$ cat config.mk
export PLATFORM = asap7
export DESIGN_NAME = toggle_counter
export DESIGN_NICKNAME = d
export VERILOG_FILES = /design/src/rtl/toggle_counter.sv
export SDC_FILE = /design/constraint.sdc
export NUM_CORES = 1
export LEC_CHECK = 0
export BUFFER_PORTS_ARGS = -buffer_cell BUFx2_ASAP7_75t_R
export CAP_MARGIN = 0
export CORE_MARGIN = 1
export CORE_UTILIZATION = 46
export CORNER = BC
export DETAILED_ROUTE_END_ITERATION = 10
export PLACE_DENSITY = 0.76
export SYNTH_ARGS = -nofsm -noshare
export SYNTH_HDL_FRONTEND = slang
export SYNTH_SLANG_ARGS = --single-unit
$ cat constraint.sdc
# times in ps, capacitances in fF
create_clock -name clk -period 160 [get_ports clk]
set_input_delay 8 -clock clk [delete_from_list [all_inputs] [get_ports clk]]
set_output_delay 8 -clock clk [all_outputs]
set_load 2 [all_outputs]
$ cat src/rtl/toggle_counter.sv
// Loadable register with hold, per-bit toggle, and modulo up/down count modes.
// q_n is a separate flop bank so both polarities come straight off registers.
module toggle_counter #(
  parameter int WIDTH   = 4,
  parameter int MODULUS = 10
) (
  input  logic             clk,
  input  logic             rst,
  input  logic             en,
  input  logic [1:0]       mode,
  input  logic [WIDTH-1:0] t,
  input  logic             load,
  input  logic [WIDTH-1:0] din,
  output logic [WIDTH-1:0] q,
  output logic [WIDTH-1:0] q_n,
  output logic             tc,
  output logic             wrap
);

  typedef enum logic [1:0] {
    MODE_HOLD   = 2'b00,
    MODE_TOGGLE = 2'b01,
    MODE_UP     = 2'b10,
    MODE_DOWN   = 2'b11
  } mode_e;

  // Terminal value kept one bit wider so MODULUS = 2^WIDTH is representable.
  localparam logic [WIDTH:0] TOP = (WIDTH + 1)'(MODULUS - 1);

  mode_e          mode_sel;
  logic [WIDTH:0] cnt_ext;
  logic [WIDTH-1:0] cnt_d, cnt_q;
  logic [WIDTH-1:0] cnt_n_q;
  logic           wrap_d, wrap_q;

  assign mode_sel = mode_e'(mode);
  assign cnt_ext  = {1'b0, cnt_q};

  always_comb begin
    // NOTE: every output of this block gets a default first, so no path
    // through the if/case leaves a variable unassigned and infers a latch.
    cnt_d  = cnt_q;
    wrap_d = 1'b0;
    if (load) begin
      cnt_d = din;
    end else if (en) begin
      unique case (mode_sel)
        MODE_HOLD:   cnt_d = cnt_q;
        MODE_TOGGLE: cnt_d = cnt_q ^ t;
        MODE_UP: begin
          if (cnt_ext >= TOP) begin
            cnt_d  = '0;
            wrap_d = 1'b1;
          end else begin
            cnt_d = cnt_q + WIDTH'(1);
          end
        end
        MODE_DOWN: begin
          // Zero and out-of-range values both land on the terminal value.
          if (cnt_ext == '0 || cnt_ext > TOP) begin
            cnt_d  = TOP[WIDTH-1:0];
            wrap_d = 1'b1;
          end else begin
            cnt_d = cnt_q - WIDTH'(1);
          end
        end
        default: cnt_d = cnt_q;
      endcase
    end
  end

  always_ff @(posedge clk) begin
    // NOTE: state is updated with non-blocking assignments so every flop
    // samples pre-edge values regardless of statement order.
    if (rst) begin
      cnt_q   <= '0;
      cnt_n_q <= '1;
      wrap_q  <= 1'b0;
    end else begin
      cnt_q   <= cnt_d;
      cnt_n_q <= ~cnt_d;
      wrap_q  <= wrap_d;
    end
  end

  assign q    = cnt_q;
  assign q_n  = cnt_n_q;
  assign wrap = wrap_q;
  assign tc   = ((mode_sel == MODE_UP)   && (cnt_ext >= TOP)) ||
                ((mode_sel == MODE_DOWN) && (cnt_q == '0));

endmodule

==> key figures, run 1 <==
Cells and area
  • Diodes inserted: 0
  • Layout Area Growth over Synthesis: 46.9%
  • Final nets: 152
  • Final core utilization: 0.712
  • Share of cells above drive strength 1: 0.577

Worst hold path
  • Worst hold start: load
  • Worst hold endpoint: q[1]
  • Worst Hold Depth: 2
  • Worst min-delay path category: input port to flop

Drt
  • Routed length on M3: 118 um
  • Iteration-0 DRC count of the detailed router: 4
  • DRT Pass-1 Iters: 2
  • Routed wire length: 232 um
  • Antenna-violating nets left: 0
  • Vias per cell: 5.87
  • WL/cell: 1.36 um
  • DRC: 0
  • DRT M2 WL: 78 um
  • Routed wl M4: 24 um
  • Via count: 1003

Floorplanning
  • Initial Utilization: 0.485
  • Die area: 45.8 um^2
  • Die height: 6.77 um
  • Core area: 21.6 um^2
  • Ports: 24
  • Chip Width: 6.77 um
  • Row cnt: 17

Timing
  • Rel. slew slack: 0.890
  • Final setup violation count: 6
  • Fin crit period: 167 ps
  • Final Hold Slack: 2.56 ps
  • RSZ-0062 raised after global routing: yes
  • Clock skew: 1.68 ps
  • Post-Route Setup TNS: -21.1 ps
  • F_max: 6000 MHz
  • Final worst-path cycle share: 1.04
  • Hold Fails Final Rpt: 0
  • Worst slew pin tran: 35.2 ps
  • Setup ws final: -6.73 ps
  • Pins Over Slew Limit: 0

Status
  • Status: finished with violations
  • Failing checks: setup timing

Pwr
  • Maximum vdd drop: 0.00699 V
  • PwrDens: 18300 nW/um^2
  • Total chip power: 281 uW
  • Sw Pwr: 85.2 uW
  • Sequential share of power: 0.337
  • LEAKAGE: 10.3 nW
  • Clock network fraction of total power: 0.219
  • Sw frac: 0.303
  • Combinational Power Share: 0.444
  • Int Pwr: 196 uW

Critical path
  • R2r setup slk: -6 ps
  • Worst R2R Path Depth: 6
  • Reg-to-Reg Start: q[2]
  • CP Data Arrival Time: 159 ps
  • Max FO, Critical Path: 8
  • R2r endpoint: q[2]
  • Crit Path Class: flop to primary output
  • Critical path data required time: 152 ps
  • CP Launch Type: flop
  • Crit end category: primary output

Logic synthesis
  • Seq cells post-synth: 9
  • Synth Warn #: 1
  • Synth Cell Area: 10.5 um^2
  • Sequential cell area fraction in the yosys report: 0.251
  • Syn nets: 104
  • Post-synthesis cell type count: 28
  • Most used DFF post-synth: DFFHQNx1
  • Synth async-reset ratio: 0
  • Avg Cell Area, Syn: 0.116 um^2
  • Synth Instances: 90

Flow run
  • Max Cap Violations: 0

Clock network
  • Inserted Clock Buffers: 3
  • Clock latency on the worst-skew pair: 28 ps
  • Depth of the CTS H-tree: 1
  • CTS max path bufs: 2
  • TritonCTS clock tree: done
  • Clock transition at path regs: 13 ps
  • Root buffer cell: BUFx2
  • Clock sink total: 9

Global route
  • Number of global-route vias before repair: 976
  • Largest net degree at the start of global routing: 10
  • First-pass GRT wire length: 389 um
  • Grt ovf: 0
  • GRT Resource Usage Total: 0.0684

Placed design
  • Port buffer count: 23
  • Final RePlAce weighted congestion: 0.493
  • Post-DP HPWL: 171 um
## critical path: stages (launching register included)
cell and delay, ps:
DFFHQNx1 39, BUFx6f 18, AND3x4 21, AND3x1 20, OA21x2 17, BUFx3 13
## routing by layer
layer / up-vias / track usage / part of all wire
M2: 514 / 0.138 / 0.34
M1: 405 / - / -
M7: - / 0 / 0
M3: 66 / 0.143 / 0.51
M4: 18 / 0.0154 / 0.10
M5: 0 / 0.0365 / 0.052
M6: 0 / 0 / 0
## stage by stage
step	setup WS (ps)	cells	cell area, um^2
after floorplan	-5.99	90	10.5
after global placement	-6.65	152	13.6
after detailed placement	-8.10	152	13.6
after CTS	-6.08	170	15.2
after global routing	-11.6	171	15.4
final	-6.73	171	15.4
## repair_timing
item                                    CTS  global route
setup buffers                             6             1
endpoints found under the setup margin    4             8
hold endpoints to repair                  7             0
hold buffers                              8             0
pin swaps                                 4             7
resized for setup                         4             1
## cell families after synthesis
kind of cell	Yosys count	synth area share
buffers and inverters	22	0.142
XOR/XNOR	4	0.0614
AO/OA/AOI/OAI	30	0.332
flip-flops	9	0.251
AND/OR/NAND/NOR	25	0.213
## layout by cell type (no fill, tap or decap), types with 3 or more instances in the layout
master,netlist,layout
INVx1,12,12
OA21x2,5,5
INVx2,3,3
AO21x1,8,8
BUFx6f,3,5
AND2x2,6,6
OR3x1,4,4
BUFx3,1,13
DFFHQNx1,9,9
OA211x2,4,4
BUFx2,2,34
AND3x1,7,6
AOI22x1,3,3
## worst max-delay path by stage
stage,start,to
2_1_floorplan,q[2],q[2]
5_1_grt,q[2],tc
4_1_cts,q[0],tc
6_report,q[2],tc
3_3_place_gp,q[2],q[2]
3_5_place_dp,q[2],q[2]
## Yosys cell counts (2+ instances only)
cell	number	area, um^2
DFFHQNx1	9	2.62
AND3x1	7	0.612
BUFx2	2	0.146
AOI21x1	2	0.233
OAI21x1	2	0.233
OR3x1	4	0.350
BUFx6f	3	0.437
AND2x2	6	0.525
NOR2x1	2	0.175
OR2x2	2	0.175
AO32x1	2	0.233
AOI22x1	3	0.437
OA21x2	5	0.510
XOR2x2	2	0.321
AND4x1	2	0.204
XNOR2x2	2	0.321
INVx2	3	0.175
INVx1	12	0.525
AO21x1	8	0.700
OA211x2	4	0.467
## area by class of cell
class / instances / area [um^2]
Tap cell: 34 / 0.991
Multi-Input combinational cell: 59 / 6.46
Clock buffer: 4 / 0.292
Inverter: 16 / 0.816
Sequential cell: 9 / 2.62
Timing Repair Buffer: 49 / 4.17
Fill cell: 118 / 6.21
## sequential cells by signal, indices dropped and copies added, names as in the netlist
| signal | cells |
|---|---|
| q | 4 |
| q_n | 4 |
| wrap | 1 |
## power by group through the flow
stage          Sequential [mW]  Combinational (mW)  Clock [mW]
3_3_place_gp            0.0975               0.107           0
2_1_floorplan           0.0966              0.0791           0
6_report                0.0947               0.125      0.0617
3_5_place_dp            0.0976               0.108           0
4_1_cts                 0.0947               0.122      0.0624
5_1_grt                 0.0949               0.129      0.0655
(Power assumes the default switching activity.)
==> run 2: changes to the inputs <==
GPL_ROUTABILITY_DRIVEN = 0   (was not set)
GPL_TIMING_DRIVEN = 0   (was not set)
PLACE_DENSITY = 0.75   (was 0.76)
==> run 2 against run 1 <==
The run still ends with setup timing unresolved. Die area did not move. Clock-buffer cell count is the same. Global-route usage decreased by 0.37 points. Utilization shrank 1.9 points. Design area fell by 2.7%. Register-to-register slack worse by 2 ps. Via count fell by 3.1%. Non-clock buffer count fell by 5. Worst setup slack got worse by 1.8 ps. Critical path depth increased by 1. Sequential power is essentially flat. Combinational power down 5%. Largest cell class unchanged.
==> key figures, run 2 (same netlist as run 1, synthesis figures left out) <==
Floorplanning
  • Core area: 21.6 um^2 (unchanged)
  • Chip Width: 6.77 um (unchanged)
  • Die height: 6.77 um (unchanged)
  • Ports: 24 (unchanged)
  • Row cnt: 17 (unchanged)
  • Initial Utilization: 0.485 (unchanged)
  • Die area: 45.8 um^2 (unchanged)

Cells and area
  • Share of cells above drive strength 1: 0.561 (-0.0160)
  • Final nets: 147 (-3.3%)
  • Layout Area Growth over Synthesis: 43.0%
  • Most frequent cells in the layout: 36 x BUFx2, 12 x INVx1, 9 x DFFHQNx1
  • Commonest non-fill, non-tap cell in the layout: BUFx2
  • Area occupied by multi-input gates: 6.46 um^2 (unchanged)
  • Sequential cell area: 2.62 um^2 (unchanged)
  • Non-filler instance count after layout: 166 (-2.9%)
  • Cell area after layout: 14.9 um^2 (-2.7%)
  • FILL cells: 134 (+14%)
  • Diodes inserted: 0 (unchanged)

Critical path
  • CP max-delay cell: DFFHQNx1
  • CP max stage delay: 39 ps (about the same)
  • Crit-path cells: BUFx6f, BUFx6f, XNOR2x2, OA21x2, OR4x1, AO32x1
  • Critical path data required time: 187 ps (+35 ps)
  • WP buf/inv: 2 (unchanged)
  • CP Launch Type: flop
  • CP Data Arrival Time: 196 ps (+37 ps)
  • Top delay family on crit path: compound AO/OA/AOI/OAI gates
  • Crit Path Class: flop to flop
  • Critical Path Most Common Cell: BUFx6f
  • Max FO, Critical Path: 7 (-1)
  • Crit end category: flop

Global route
  • GRT Resource Usage Total: 0.0647 (-0.00369)
  • Grt ovf: 0 (unchanged)
  • Largest net degree at the start of global routing: 11 (+1)
  • Number of global-route vias before repair: 952 (-2.5%)
  • First-pass GRT wire length: 368 um (-5.4%)

Timing
  • Pins Over Slew Limit: 0 (unchanged)
  • Hold Fails Final Rpt: 0 (unchanged)
  • Rel. slew slack: 0.892 (+0.00255)
  • Worst slew pin tran: 34.4 ps (-0.816 ps)
  • Final Hold Slack: 1.06 ps (-1.50 ps)
  • RSZ-0062 raised after global routing: yes
  • Final setup violation count: 5 (-1)
  • Fin crit period: 169 ps (+1.79 ps)
  • Setup ws final: -8.52 ps (-1.79 ps)
  • F_max: 5930 MHz (-1.1%)
  • Final worst-path cycle share: 1.05 (+0.0112)
  • Clock skew: 1.78 ps (+0.104 ps)
  • Post-Route Setup TNS: -29.3 ps (-8.17 ps)

Drt
  • Routed wire length: 215 um (-7.3%)
  • DRT Pass-1 Iters: 2 (unchanged)
  • DRC: 0 (unchanged)
  • WL/cell: 1.30 um (-4.5%)
  • Iteration-0 DRC count of the detailed router: 31 (+27)
  • Antenna-violating nets left: 0 (unchanged)
  • Via count: 972 (-3.1%)
  • Vias per cell: 5.86 (-0.17%)

Clock network
  • Clock transition at path regs: 13 ps (about the same)
  • CTS max path bufs: 2 (unchanged)
  • Inserted Clock Buffers: 3 (unchanged)
  • Clock sink total: 9 (unchanged)
  • TritonCTS clock tree: done
  • Clock latency on the worst-skew pair: 29 ps (about the same)
  • Depth of the CTS H-tree: 1 (unchanged)
  • Root buffer cell: BUFx2

Pwr
  • LEAKAGE: 9.92 nW (-4.1%)
  • PwrDens: 18500 nW/um^2 (+1.1%)
  • Maximum vdd drop: 0.00544 V (-22%)

Placed design
  • Port buffer count: 23 (unchanged)
  • Placed cells: 147 (-3.3%)
  • Placed inst area: 13.1 um^2 (-3.8%)
  • Post-DP HPWL: 166 um (-3.0%)

Status
  • Failing checks: setup timing
  • Status: finished with violations

Worst hold path
  • Worst min-delay path category: input port to flop

Flow run
  • Max Cap Violations: 0 (unchanged)
## run 2: what timing repair did
item                       4_1_cts  5_1_grt
pin swaps                        9        7
gates resized for setup          4        1
setup endpoints to repair        4        9
hold endpoints to repair         7        0
hold buffers                     8        0
setup buffers                    7        0
## run 2: path summary, 6_finish.rpt
check | start | to | slack [ps] | cells past startpoint
setup / recovery | q[2] | q[2] | -9 | 6
hold / removal | load | q[1] | 1 | 2
setup reg to reg | q[2] | q[2] | -9 | 6
hold reg to reg | q[1] | q_n[1] | 70 | 4
## run 2: per-stage QoR
step | setup slack (ps) | utilization | power (mW)
floorplan | -5.99 | - | 0.176
global placement | -11.0 | 0.609 | 0.198
detailed placement | -9.83 | 0.609 | 0.199
CTS | -7.69 | 0.690 | 0.276
global route | -12.2 | 0.693 | 0.284
finish | -8.52 | 0.693 | 0.277
## run 2: layer usage
metal | GRT usage | routed length (um) | vias up
M7 | 0 | 0 | -
M6 | 0 | 0 | 0
M5 | 0.0355 | 14 | 0
M4 | 0.0269 | 26 | 17
M3 | 0.126 | 97 | 59
M2 | 0.129 | 76 | 501
M1 | - | - | 395
## run 2: power by group
part           internal, mW  total [mW]  switching (mW)
Sequential           0.0920      0.0944         0.00235
Clock                0.0330      0.0628          0.0297
Combinational        0.0668       0.119          0.0526
## run 2: layout make-up
| cell class | instances | area share |
|---|---|---|
| buffer | 6 | 0.0488 |
| inverter | 16 | 0.0546 |
| multi-input combinational | 59 | 0.432 |
| sequential | 9 | 0.176 |
| clock buffer | 4 | 0.0195 |
| timing repair buffer | 38 | 0.203 |
| tap | 34 | 0.0663 |
## run 2: worst register-to-register path: stages, from the launching register on
cell and delay (ps):
DFFHQNx1 39, BUFx6f 18, BUFx6f 17, XNOR2x2 24, OA21x2 16, OR4x1 31, AO32x1 24
==> run 3: changes to the inputs <==
CTS_BUF_LIST = BUFx4_ASAP7_75t_R BUFx8_ASAP7_75t_R BUFx16f_ASAP7_75t_R   (was not set)
==> run 3 against run 2 <==
The flow still finishes with violations (setup timing). Fmax is 2.8% lower. Clock-buffer cell count unchanged. Worst hold slack worse by 0.073 ps. First-iteration DRC count shrank 45%. Critical path type is now flop to primary output. Largest cell class unchanged.
==> key figures, run 3 (same netlist as run 1, synthesis figures left out) <==
Critical path
  • Max FO, Critical Path: 6 (-1)
  • Crit end category: primary output
  • Critical path data required time: 152 ps (-35 ps)
  • Worst R2R Path Depth: 7 (+1)
  • R2r setup slk: -12 ps (-4 ps)
  • Reg-to-Reg Start: q[0]
  • CP Data Arrival Time: 165 ps (-30 ps)
  • R2r endpoint: q[2]
  • CP Launch Type: flop
  • Crit Path Class: flop to primary output

Clock network
  • TritonCTS clock tree: done
  • Root buffer cell: BUFx4
  • Clock latency on the worst-skew pair: 35 ps (+6 ps)
  • Depth of the CTS H-tree: 1 (unchanged)
  • Clock transition at path regs: 11 ps (-2 ps)
  • Clock sink total: 9 (unchanged)
  • Inserted Clock Buffers: 3 (unchanged)
  • CTS max path bufs: 2 (unchanged)

Drt
  • Antenna-violating nets left: 0 (unchanged)
  • Vias per cell: 5.74 (-2.0%)
  • DRT Pass-1 Iters: 2 (unchanged)
  • WL/cell: 1.34 um (+3.3%)
  • Via count: 970 (-0.21%)
  • DRC: 0 (unchanged)
  • Iteration-0 DRC count of the detailed router: 17 (-45%)
  • Routed wire length: 226 um (+5.1%)

Global route
  • GRT Resource Usage Total: 0.0666 (+0.00185)
  • Number of global-route vias before repair: 962 (+1.1%)
  • Largest net degree at the start of global routing: 11 (unchanged)
  • First-pass GRT wire length: 377 um (+2.4%)
  • Grt ovf: 0 (unchanged)

Floorplanning
  • Ports: 24 (unchanged)
  • Die area: 45.8 um^2 (unchanged)
  • Row cnt: 17 (unchanged)
  • Chip Width: 6.77 um (unchanged)
  • Core area: 21.6 um^2 (unchanged)
  • Die height: 6.77 um (unchanged)
  • Initial Utilization: 0.485 (unchanged)

Status
  • Failing checks: setup timing
  • Status: finished with violations

Timing
  • Final Hold Slack: 0.988 ps (-0.0727 ps)
  • Rel. slew slack: 0.892 (about the same)
  • Fin crit period: 173 ps (+4.86 ps)
  • Worst slew pin tran: 34.6 ps (+0.233 ps)
  • Clock skew: 1.33 ps (-0.447 ps)
  • RSZ-0062 raised after global routing: yes
  • Hold Fails Final Rpt: 0 (unchanged)
  • Final worst-path cycle share: 1.08 (+0.0304)
  • Setup ws final: -13.4 ps (-4.86 ps)
  • F_max: 5770 MHz (-2.8%)
  • Pins Over Slew Limit: 0 (unchanged)
  • Final setup violation count: 7 (+2)

Pwr
  • Maximum vdd drop: 0.00570 V (+4.7%)
  • PwrDens: 20000 nW/um^2 (+8.1%)
  • LEAKAGE: 9.86 nW (-0.55%)
  • Total chip power: 302 uW (+9.3%)

Cells and area
  • Most frequent cells in the layout: 37 x BUFx2, 12 x INVx1, 9 x DFFHQNx1
  • Cell area after layout: 15.1 um^2 (+1.1%)
  • FILL cells: 133 (-0.75%)
  • Sequential cell area: 2.62 um^2 (unchanged)
  • Area occupied by multi-input gates: 6.46 um^2 (unchanged)
  • Layout Area Growth over Synthesis: 44.5%
  • Diodes inserted: 0 (unchanged)
  • Commonest non-fill, non-tap cell in the layout: BUFx2
  • Non-filler instance count after layout: 169 (+1.8%)
  • Final nets: 150 (+2.0%)
  • Share of cells above drive strength 1: 0.570 (+0.00976)

Worst hold path
  • Worst min-delay path category: input port to flop
  • Worst hold endpoint: q_n[0]
  • Worst Hold Depth: 3 (+1)
  • Worst hold start: rst

Flow run
  • Max Cap Violations: 0 (unchanged)

Placed design
  • Post-DP HPWL: 166 um (unchanged)
  • Pre-CTS setup slack: -9.83 ps (unchanged)
  • Port buffer count: 23 (unchanged)
  • Placed cells: 147 (unchanged)
  • Placed inst area: 13.1 um^2 (unchanged)
run 3: changes by cell type in the layout (fill, tap and decap cells not counted), sizes merged:
cell / change
BUF: +3
run 3: timing repair:
item | in CTS | in global routing
setup endpoints to repair | 3 | 9
hold buffers | 13 | 0
setup buffers | 3 | 2
pin swaps | 4 | 3
hold endpoints to repair | 8 | 0
gates resized for setup | 2 | 0
run 3: cell type report:
class                   count  area share
multi-input cells          59       0.428
repair buffers             41       0.208
clock buffers               4      0.0270
inverters                  16      0.0541
well taps                  34      0.0656
flip-flops and latches      9       0.174
plain buffers               6      0.0444
run 3: metrics by stage:
step            util  setup TNS, ps
3_3_place_gp   0.609          -22.5
6_report       0.700          -49.3
3_5_place_dp   0.609          -20.4
4_1_cts        0.692          -46.3
2_1_floorplan      -          -6.53
5_1_grt        0.700          -85.0
run 3: per-layer routing:
metal  share of wire  routed length [um]  vias up  track usage
M4             0.088                  20       17       0.0231
M5             0.071                  16        0       0.0384
M2              0.36                  81      502        0.125
M7                 0                   0        -            0
M1                 -                   -      401            -
M3              0.47                 107       50        0.138
M6                 0                   0        0            0
run 3: critical path, stage by stage (launching register included):
cell	delay, ps
DFFHQNx1	37
BUFx6f	18
AND3x4	22
OR3x1	19
INVx1	6
OA21x2	15
BUFx3	13
run 3: worst max path at each step:
stage               startpoint   end  slack [ps]  depth (start not counted)
finish                    q[2]    tc         -13                          6
global route              q[2]    tc         -18                          6
global placement          q[2]  q[2]         -11                          6
floorplan                 q[2]  q[2]          -6                          6
detailed placement        q[2]  q[2]         -10                          6
CTS                       q[2]    tc         -14                          6
run 3: report_power, final:
part | total [mW] | leakage (nW) | switching (mW) | internal [mW]
logic | 0.118 | 8.21 | 0.0526 | 0.0654
registers | 0.0944 | 1.35 | 0.00219 | 0.0923
clock network | 0.0898 | 0.304 | 0.0306 | 0.0592
